## src/rtl/clock_frequency_divider_pkg.sv

```systemverilog
// Shared constants and helpers for the board clock dividers.
// Holds the board reference frequency and the counter-width helper.
package clock_frequency_divider_pkg;

    localparam int BOARD_CLK_HZ = 32'sd50_000_000;

    // Counter width able to hold 0..half-1, never narrower than one bit.
    function automatic int cnt_width(input int half);
        int w;
        w = 32'sd1;
        if (half > 32'sd1) begin
            w = $clog2(half);
        end else begin
            w = 32'sd1;
        end
        return w;
    endfunction

endpackage

```

## src/rtl/clock_frequency_divider.sv

```systemverilog
// Divides InClock down to a 50 % duty-cycle OutClock by toggling a single
// flop every HALF source edges.
module clock_frequency_divider
    import clock_frequency_divider_pkg::*;
#(
    parameter int INPUT_FREQUENCY  = BOARD_CLK_HZ,
    parameter int OUTPUT_FREQUENCY = 32'sd1
) (
    input  logic InClock,
    input  logic resetApp,
    output logic OutClock
);

    // Guarded so an illegal parameter set reaches the fatal checks below
    // instead of tripping a divide-by-zero while elaborating.
    localparam int HALF = ((OUTPUT_FREQUENCY > 32'sd0) && (INPUT_FREQUENCY > 32'sd0))
                        ? (INPUT_FREQUENCY / (32'sd2 * OUTPUT_FREQUENCY))
                        : 32'sd0;
    localparam int CNT_W = cnt_width(HALF);
    localparam logic [CNT_W-1:0] TERM = (HALF > 32'sd0) ? CNT_W'(HALF - 32'sd1)
                                                        : {CNT_W{1'b0}};

    if (OUTPUT_FREQUENCY <= 32'sd0) begin : g_bad_output_freq
        $fatal(1, "clock_frequency_divider: OUTPUT_FREQUENCY must be positive");
    end
    if (INPUT_FREQUENCY <= 32'sd0) begin : g_bad_input_freq
        $fatal(1, "clock_frequency_divider: INPUT_FREQUENCY must be positive");
    end
    if ((OUTPUT_FREQUENCY > 32'sd0) && (INPUT_FREQUENCY > 32'sd0) && (HALF == 32'sd0))
    begin : g_bad_ratio
        $fatal(1, "clock_frequency_divider: OUTPUT_FREQUENCY exceeds INPUT_FREQUENCY/2");
    end

    logic [CNT_W-1:0] cnt_q;
    logic [CNT_W-1:0] cnt_d;
    logic             out_q;
    logic             out_d;

    // Next-state: wrap and toggle on the terminal count, otherwise count up.
    always_comb begin
        cnt_d = cnt_q;
        out_d = out_q;
        if (cnt_q == TERM) begin
            cnt_d = {CNT_W{1'b0}};
            out_d = ~out_q;
        end else begin
            cnt_d = cnt_q + CNT_W'(1);
            out_d = out_q;
        end
    end

    // State registers, cleared asynchronously by resetApp.
    always_ff @(posedge InClock or posedge resetApp) begin
        if (resetApp) begin
            cnt_q <= {CNT_W{1'b0}};
            out_q <= 1'b0;
        end else begin
            cnt_q <= cnt_d;
            out_q <= out_d;
        end
    end

    assign OutClock = out_q;

endmodule

```

## config.mk

```make
export PLATFORM = asap7
export DESIGN_NAME = clock_frequency_divider
export DESIGN_NICKNAME = d
export VERILOG_FILES = /design/src/rtl/clock_frequency_divider_pkg.sv /design/src/rtl/clock_frequency_divider.sv
export SDC_FILE = /design/constraint.sdc
export NUM_CORES = 1
export LEC_CHECK = 0
export BUFFER_PORTS_ARGS = -buffer_cell BUFx2_ASAP7_75t_R
export CORE_MARGIN = 1
export CORE_UTILIZATION = 45
export CORNER = BC
export DETAILED_ROUTE_END_ITERATION = 12
export GPL_TIMING_DRIVEN = 0
export PLACE_DENSITY = 0.74
export SETUP_SLACK_MARGIN = 20.0
export SYNTH_ARGS = -nofsm -noshare
export SYNTH_HDL_FRONTEND = slang
export SYNTH_SLANG_ARGS = --single-unit
```

## constraint.sdc

```tcl
# times in ps, capacitances in fF
create_clock -name InClock -period 280 [get_ports InClock]
set_input_delay 14 -clock InClock [delete_from_list [all_inputs] [get_ports InClock]]
set_output_delay 14 -clock InClock [all_outputs]
set_load 3 [all_outputs]
```

==> results of run 1 <==
[kinds of logic after synthesis]
group / count (synthesis)
flip-flops: 26
AND/OR/NAND/NOR: 49
buffers and inverters: 17
other: 1
AO/OA/AOI/OAI: 19
XOR/XNOR: 11
[flip-flops by register name, indices dropped and copies added, names as in the netlist]
register and cells:
cnt_q 25, OutClock 1
[power by group through the flow]
stage	Combinational [mW]	Sequential [mW]	Clock, mW
floorplan	0.00548	0.0830	0
CTS	0.00632	0.0804	0.0743
finish	0.00646	0.0804	0.0727
detailed placement	0.00632	0.0831	0
global route	0.00698	0.0804	0.0780
global placement	0.00620	0.0831	0
[worst max-delay path by stage]
stage / start / to / cells past startpoint
after floorplan: cnt_q[0]$_DFF_PP0_ / cnt_q[10]$_DFF_PP0_ / 6
final: cnt_q[0]$_DFF_PP0_ / cnt_q[10]$_DFF_PP0_ / 6
after CTS: cnt_q[0]$_DFF_PP0_ / cnt_q[12]$_DFF_PP0_ / 6
after global placement: cnt_q[0]$_DFF_PP0_ / cnt_q[10]$_DFF_PP0_ / 6
after global routing: cnt_q[0]$_DFF_PP0_ / cnt_q[12]$_DFF_PP0_ / 6
after detailed placement: cnt_q[0]$_DFF_PP0_ / cnt_q[10]$_DFF_PP0_ / 6
[critical path, cell delays in order (launching register included)]
cell and delay [ps]:
DFFASRHQNx1 60, OR5x1 33, BUFx2 22, OR3x1 22
BUFx2 21, OR4x1 30, XOR2x2 25
[layout make-up]
cell class / instances / area, sq um / share of cell area
plain buffers: 7 / 0.598 / 0.0263
well taps: 48 / 1.40 / 0.0616
tie cells: 26 / 1.14 / 0.0501
clock buffers: 4 / 0.394 / 0.0173
repair buffers: 2 / 0.146 / 0.00642
inverters: 10 / 0.437 / 0.0193
flip-flops and latches: 26 / 9.86 / 0.434
multi-input cells: 79 / 8.75 / 0.385
[stage by stage]
stage | setup WS, ps | utilization
2_1_floorplan | 68.6 | -
3_3_place_gp | 59.9 | 0.527
3_5_place_dp | 58.3 | 0.527
4_1_cts | 55.1 | 0.537
5_1_grt | 47.7 | 0.537
6_report | 53.2 | 0.537
[layout by cell type, fill, tap and decap left out]
cell type	n
OR3x1	10
OA31x2	1
AO21x1	2
OA211x2	4
OR3x2	1
BUFx6f	1
NOR2x1	3
OAI21x1	9
XOR2x2	8
OR4x1	8
BUFx8	1
AOI21x1	1
OA21x2	2
BUFx2	10
BUFx3	1
OR5x1	6
XNOR2x2	3
TIEHIx1	26
NOR3x1	2
AND2x2	3
OR2x2	6
AND3x1	6
AND4x1	1
NAND2x1	3
DFFASRHQNx1	26
INVx1	10
[layer usage]
metal,GRT usage,up-vias,routed length [um]
M5,0.0184,0,6
M6,0,0,0
M3,0.110,56,157
M1,-,465,-
M2,0.120,725,117
M4,0.0115,9,19
M7,0,-,0
==> results.yml, run 1 <==
status:
  run_status: "finished, final reports clean"
place:
  dpl.hpwl_um: 221
  placed_cells: 198
  io_buffers: 2
  post_dp_cell_area_sq_um: 22.3
  routabilityCongestion: 0.473
synthesis:
  synth_xor_area_frac: 0.0896
  synth-seq-cells: 26
  ys_warn_count: 1
  async_reset_ff_frac: 1.00
  syn_area_per_cell_sq_um: 0.160
  synth.distinct_cells: 25
  synth.area.top_cells: "DFFASRHQNx1 (50%), XOR2x2 (6.5%), OAI21x1 (5.3%), OR3x1 (4.4%), OR4x1 (4.1%)"
  synth_ff_type: "DFFASRHQNx1"
  synth_common_cells: "DFFASRHQNx1 (26), INVx1 (10), OR3x1 (10), OAI21x1 (9)"
  synth_comb_area_leader: "simple AND/OR/NAND/NOR gates"
  synth_most_common_cell: "DFFASRHQNx1"
  synth_compound_area_frac: 0.113
  seq_area_frac_synth: 0.501
  syn_inst: 123
  synthAdderAreaFrac: 0
  synth-simple-area-share: 0.241
  synth_top_area_cell: "DFFASRHQNx1"
  synth_top_cell_area_share: 0.501
  synth_area_sq_um: 19.7
finish:
  stdcell_area_sq_um: 22.7
  finalNonFillerCells: 202
  area_delta_synth_final_pct: 15.4
  nFillCells: 214
  fin_nets: 157
  diodes: 0
  drive_above_1_share: 0.266
clock_network:
  clkTransAtPathRegs_ps: 31
  postCtsSetupBuffers: 0
  clk_latency_ps: 38
  htree_levels: 1
  tritoncts: "done"
  root_buffer: "BUFx2"
  cts_sinks: 26
  cts_buffer_depth: 2
  cts_buffers: 3
  cts_resized: 0
  ctsHoldBuffers: 0
timing:
  skew_ps: 3.63
  setup_viol: 0
  tightest_slew_ps: 161
  rsz0062_at_grt: "no"
  hold_slack_ps: 13.4
  max_freq_mhz: 4410
  final_max_slew_viol_count: 0
  fin_crit_sh: 0.810
  post-route-min-period_ps: 227
  hold_violations: 0
  setup_tns_ps: 0
  max_slew_margin: 0.498
die:
  coreArea_sq_um: 42.3
  initial_core_util: 0.465
  io_pins: 3
  die-area_sq_um: 74.2
  die_y_um: 8.61
  dieWidth_um: 8.61
  num_rows: 24
power:
  vdd_drop_max_v: 0.00178
  switching_share: 0.301
  cellPowerDensity_nw_per_um2: 7020
  seqPwrFrac: 0.504
  power.total_mw: 0.159
  p_int_mw: 0.111
  combPwrFrac: 0.040
  p_switching_mw: 0.0480
  leakage_nw: 10.3
  p_clk_frac: 0.456
critical_path:
  worst-r2r-cell-count: 6
  cp_max_fo: 7
  startpoint_type: "flip-flop"
  end_kind: "flip-flop"
  cp.required_ps: 308
  crit_arrival_ps: 254
  worst-setup-path-type: "flip-flop to flip-flop"
  regToRegEndpoint: "cnt_q[10]$_DFF_PP0_"
  timing.rr.start: "cnt_q[0]$_DFF_PP0_"
  r2r_slack_ps: 53
route:
  wirelength_um: 300
  vias: 1255
  drt-initial-drc-count: 26
  vias_per_cell: 6.21
  first_pass_iters: 3
  drc: 0
  ant_nets: 0
  wire_per_inst_um: 1.49
min_path:
  hold_path.class: "input pin to asynchronous set/reset pin"
job:
  drv_cap: 0
grt:
  grt_pass1_wl_um: 519
  grt_max_degree: 27
  grt_overflow: 0
  grt_pass1_vias: 1164
  track_usage: 0.0535
(Power assumes the default switching activity.)
==> run 2, diff against run 1 <==
==> constraint.sdc (replaced) <==
# times in ps, capacitances in fF
create_clock -name InClock -period 228 [get_ports InClock]
set_input_delay 11.4 -clock InClock [delete_from_list [all_inputs] [get_ports InClock]]
set_output_delay 11.4 -clock InClock [all_outputs]
set_load 3 [all_outputs]
==> run 2 against run 1 <==
  * Final cell count up 8.9%
  * Die area unchanged
  * Cell area up 7.1%
  * Hold slack worse by 4.6 ps
  * First-iteration DRC count up 35%
  * Via count up 7.3%
  * Global-route usage about the same
  * Register-to-register slack worse by 30 ps
  * Clock power up 2%
  * Flip-flop and latch count unchanged
  * Total power up 13%
  * Highest routed layer unchanged
==> results.yml, run 2 (synthesis gave the netlist of run 1 again) <==
die:
  die_y_um: 8.61
  num_rows: 24
  io_pins: 3
  coreArea_sq_um: 42.3
  die-area_sq_um: 74.2
  dieWidth_um: 8.61
  initial_core_util: 0.465
status:
  run_status: "finished, final reports clean"
timing:
  rsz0062_at_grt: "yes"
  setup_viol: 0
  post-route-min-period_ps: 205
  fin_ws_ps: 23.2
  hold_violations: 0
  max_slew_margin: 0.502
  final_max_slew_viol_count: 0
  fin_crit_sh: 0.898
  tightest_slew_ps: 159
  max_freq_mhz: 4880
  setup_tns_ps: 0
  skew_ps: 3.60
critical_path:
  crit_chain: "OR5x1 -> BUFx3 -> OR3x1 -> BUFx3 -> OR4x1 -> XOR2x2"
  path_common_cell: "BUFx3"
  startpoint_type: "flip-flop"
  cp.required_ps: 256
  critPathSlowestCell: "DFFASRHQNx1"
  path_delay_family: "simple AND/OR/NAND/NOR gates"
  cp_max_fo: 7
  worst-setup-path-type: "flip-flop to flip-flop"
  regToRegEndpoint: "cnt_q[10]$_DFF_PP0_"
  r2r_slack_ps: 23
  timing.rr.start: "cnt_q[4]$_DFF_PP0_"
  max_stage_delay_ps: 48
  worst-r2r-cell-count: 6
  crit_arrival_ps: 233
  end_kind: "flip-flop"
  cp_num_buf_inv: 2
place:
  routabilityCongestion: 0.478
  io_buffers: 2
  post-place-ws_ps: 12.2
  dpl.hpwl_um: 218
route:
  drc: 0
  vias: 1346
  vias_per_cell: 6.12
  first_pass_iters: 2
  drt-initial-drc-count: 35
  wl_m3_um: 168
  route.m4.wl_um: 26
  wirelength_um: 314
  ant_nets: 0
  wl_m2_um: 113
  wire_per_inst_um: 1.43
job:
  drv_cap: 0
clock_network:
  ctsHoldBuffers: 0
  cts_buffer_depth: 2
  cts_sinks: 26
  clk_latency_ps: 38
  htree_levels: 1
  cts_buffers: 3
  tritoncts: "done"
  clkTransAtPathRegs_ps: 33
  root_buffer: "BUFx2"
power:
  cellPowerDensity_nw_per_um2: 7440
  power.total_mw: 0.181
  vdd_drop_max_v: 0.00282
  leakage_nw: 13.4
finish:
  largest_reg_flops: 25
  drive_above_1_share: 0.343
  top_register: "cnt_q"
  area_delta_synth_final_pct: 23.6
  diodes: 0
  fin_nets: 175
  final_cell_mix: "DFFASRHQNx1 (26), TIEHIx1 (26), BUFx3 (19), INVx1 (10), OR3x1 (10)"
grt:
  grt_overflow: 0
  grt_pass1_wl_um: 518
  grt_max_degree: 27
  grt_pass1_vias: 1184
  track_usage: 0.0532
min_path:
  hold_path.class: "input pin to asynchronous set/reset pin"
-- run 2: changes by cell type in the layout (fill, tap and decap cells not counted) --
cell    previous run  this run
BUFx8              1         0
BUFx2             10         8
BUFx6f             1         3
INVx3              0         1
BUFx3              1        19
-- run 2: timing repair --
action	CTS	global route
endpoints found under the setup margin	12	8
cloned	0	0
pin swaps	3	1
setup buffers	11	7
gates resized for setup	2	0
-- run 2: where the power goes --
part | leakage, nW | internal, mW | switching (mW)
registers | 2.69 | 0.0987 | 0
clock network | 0.179 | 0.0207 | 0.0536
logic | 10.5 | 0.000352 | 0.00755
total | 13.4 | 0.120 | 0.0612
-- run 2: per-layer routing --
metal  global-route usage  vias to the layer above  share of wire
M1                      -                      501              -
M2                  0.118                      760           0.36
M3                  0.112                       79           0.54
M4                 0.0126                        6          0.083
M5                 0.0149                        0          0.016
M6                      0                        0              0
M7                      0                        -              0
-- run 2: worst max-delay path by stage --
stage / startpoint / depth (start not counted) / endpoint / slack, ps
3_5_place_dp: cnt_q[0]$_DFF_PP0_ / 6 / cnt_q[12]$_DFF_PP0_ / 12
6_report: cnt_q[4]$_DFF_PP0_ / 6 / cnt_q[10]$_DFF_PP0_ / 23
2_1_floorplan: cnt_q[0]$_DFF_PP0_ / 6 / cnt_q[10]$_DFF_PP0_ / 23
3_3_place_gp: cnt_q[0]$_DFF_PP0_ / 6 / cnt_q[12]$_DFF_PP0_ / 14
4_1_cts: cnt_q[13]$_DFF_PP0_ / 5 / OutClock$_DFFE_PP0P_ / 20
5_1_grt: cnt_q[9]$_DFF_PP0_ / 6 / OutClock$_DFFE_PP0P_ / 19
-- run 2: final cells by class --
cell class | count | area (sq um)
fillers | 202 | 18.0
flip-flops and latches | 26 | 9.86
multi-input cells | 79 | 8.75
repair buffers | 20 | 1.78
well taps | 48 | 1.40
tie cells | 26 | 1.14
plain buffers | 7 | 0.685
inverters | 10 | 0.437
clock buffers | 3 | 0.219
clock inverters | 1 | 0.0729
-- run 2: per-stage QoR --
| step | utilization | std cells | hold WS, ps | instance area, sq um |
|---|---|---|---|---|
| 6_report | 0.575 | 220 | 8.84 | 24.3 |
| 5_1_grt | 0.575 | 220 | 11.7 | 24.3 |
| 4_1_cts | 0.560 | 213 | 9.14 | 23.7 |
| 3_5_place_dp | 0.528 | 198 | 43.5 | 22.4 |
| 3_3_place_gp | 0.528 | 198 | 42.6 | 22.4 |
| 2_1_floorplan | - | 148 | 33.9 | 20.8 |
==> run 3, diff against run 2 <==
--- a/config.mk
+++ b/config.mk
@@ -11,7 +11,7 @@
 export CORNER = BC
 export DETAILED_ROUTE_END_ITERATION = 12
 export GPL_TIMING_DRIVEN = 0
-export PLACE_DENSITY = 0.74
+export PLACE_DENSITY = 0.76
 export SETUP_SLACK_MARGIN = 20.0
 export SYNTH_ARGS = -nofsm -noshare
 export SYNTH_HDL_FRONTEND = slang
==> constraint.sdc (replaced) <==
# times in ps, capacitances in fF
create_clock -name InClock -period 170 [get_ports InClock]
set_input_delay 8.5 -clock InClock [delete_from_list [all_inputs] [get_ports InClock]]
set_output_delay 8.5 -clock InClock [all_outputs]
set_load 3 [all_outputs]
==> run 3 against run 2 <==
  * Hold slack got worse by 3.2 ps
  * Cell area increased by 6.8%
  * The flow now finishes with violations (setup timing)
  * Critical path type unchanged
  * Routed wire length increased by 16%
  * Die area unchanged
  * First-iteration DRC count decreased by 8.6%
  * Critical path depth unchanged
  * Non-clock buffer count increased by 13
  * Fmax decreased by 0.24%
  * Final cell count increased by 5.9%
  * Count of clock-buffer cells in the layout increased by 1
  * Global-route usage increased by 0.72 points
  * Worst setup slack got worse by 58 ps
==> results.yml, run 3 (synthesis gave the netlist of run 1 again) <==
grt:
  track_usage: 0.0604
  grt_max_degree: 27
  grt_pass1_vias: 1279
  grt_overflow: 0
  grt_pass1_wl_um: 591
timing:
  max_freq_mhz: 4870
  rsz0062_at_grt: "yes"
  final_max_slew_viol_count: 0
  fin_ws_ps: -35.3
  hold_violations: 0
  hold_slack_ps: 5.67
  post-route-min-period_ps: 205
  setup_viol: 19
  max_slew_margin: 0.497
  tightest_slew_ps: 161
  skew_ps: 4.34
  fin_crit_sh: 1.21
  setup_tns_ps: -527
clock_network:
  clk_latency_ps: 38
  tritoncts: "done"
  cts_buffers: 3
  cts_buffer_depth: 2
  ctsHoldBuffers: 0
  htree_levels: 1
  clkTransAtPathRegs_ps: 33
  root_buffer: "BUFx2"
  cts_sinks: 26
route:
  ant_nets: 0
  drc: 0
  drt-initial-drc-count: 32
  first_pass_iters: 4
  wire_per_inst_um: 1.57
  wirelength_um: 365
  vias: 1347
  vias_per_cell: 5.78
finish:
  area_delta_synth_final_pct: 32.1
  finalNonFillerCells: 233
  stdcell_area_sq_um: 26.0
  fin_util: 0.614
  drive_above_1_share: 0.400
  top_register: "cnt_q"
  final_cell_mix: "DFFASRHQNx1 (26), TIEHIx1 (26), BUFx3 (26), INVx1 (10)"
  fin_nets: 188
  nFillCells: 186
  diodes: 0
  largest_reg_flops: 25
min_path:
  hold_path.class: "input pin to asynchronous set/reset pin"
place:
  dpl.hpwl_um: 221
  placed_cells: 198
  post-place-ws_ps: -43.9
  routabilityCongestion: 0.482
  io_buffers: 2
  post_dp_cell_area_sq_um: 22.4
power:
  power.total_mw: 0.264
  cellPowerDensity_nw_per_um2: 10200
  vdd_drop_max_v: 0.00420
  leakage_nw: 16.6
die:
  dieWidth_um: 8.61
  io_pins: 3
  die-area_sq_um: 74.2
  die_y_um: 8.61
  coreArea_sq_um: 42.3
  num_rows: 24
  initial_core_util: 0.465
job:
  drv_cap: 0
status:
  failed_checks: "setup timing"
  run_status: "complete, but fails checks"
critical_path:
  worst-setup-path-type: "flip-flop to flip-flop"
  end_kind: "flip-flop"
  cp_max_fo: 4
  crit_arrival_ps: 231
  startpoint_type: "flip-flop"
  r2r_slack_ps: -35
  cp.required_ps: 196
## run 3: cell types whose count changed in the layout (fill, tap and decap cells not counted)
| cell | previous run | this run |
|---|---|---|
| OR3x2 | 1 | 2 |
| BUFx3 | 19 | 26 |
| NOR2x2 | 0 | 1 |
| OR3x1 | 10 | 9 |
| NOR2x1 | 3 | 2 |
| BUFx8 | 0 | 1 |
| BUFx6f | 3 | 9 |
| INVx3 | 1 | 0 |
## run 3: timing repair
item | 4_1_cts | 5_1_grt
setup buffers | 26 | 5
endpoints found under the setup margin | 21 | 21
pin swaps | 11 | 11
resized for setup | 9 | 0
## run 3: path summary, 6_finish.rpt
check	endpoint	startpoint	cells past startpoint
max reg2reg	cnt_q[17]$_DFF_PP0_	cnt_q[0]$_DFF_PP0_	6
max	cnt_q[17]$_DFF_PP0_	cnt_q[0]$_DFF_PP0_	6
min in group InClock	cnt_q[0]$_DFF_PP0_	cnt_q[0]$_DFF_PP0_	1
max in group asynchronous	cnt_q[19]$_DFF_PP0_	resetApp	2
min reg2reg	cnt_q[0]$_DFF_PP0_	cnt_q[0]$_DFF_PP0_	1
min	cnt_q[23]$_DFF_PP0_	resetApp	2
## run 3: layout make-up
type,instances,area (sq um),area share
multi-input combinational,79,8.82,0.339
tie,26,1.14,0.0437
buffer,7,0.685,0.0264
sequential,26,9.86,0.379
clock buffer,4,0.394,0.0151
inverter,10,0.437,0.0168
tap,48,1.40,0.0538
timing repair buffer,33,3.27,0.126
## run 3: worst max-delay path, cell delays in order, from the launching register on
cell and delay [ps]:
DFFASRHQNx1 50, OR5x1 35, BUFx3 17, OR4x1 30, BUFx3 16, OR3x1 22, XNOR2x2 22
## run 3: power by group
| group | total, mW | switching, mW | internal [mW] |
|---|---|---|---|
| Clock | 0.121 | 0.0701 | 0.0508 |
| Sequential | 0.132 | 0 | 0.132 |
| Combinational | 0.0107 | 0.0103 | 0.000472 |
## run 3: layer usage
metal	up-vias	track usage	wire length, um
M1	527	-	-
M2	770	0.122	129
M3	45	0.148	218
M4	5	0.00933	15
M5	0	0.00747	2
M6	0	0	0
M7	-	0	0
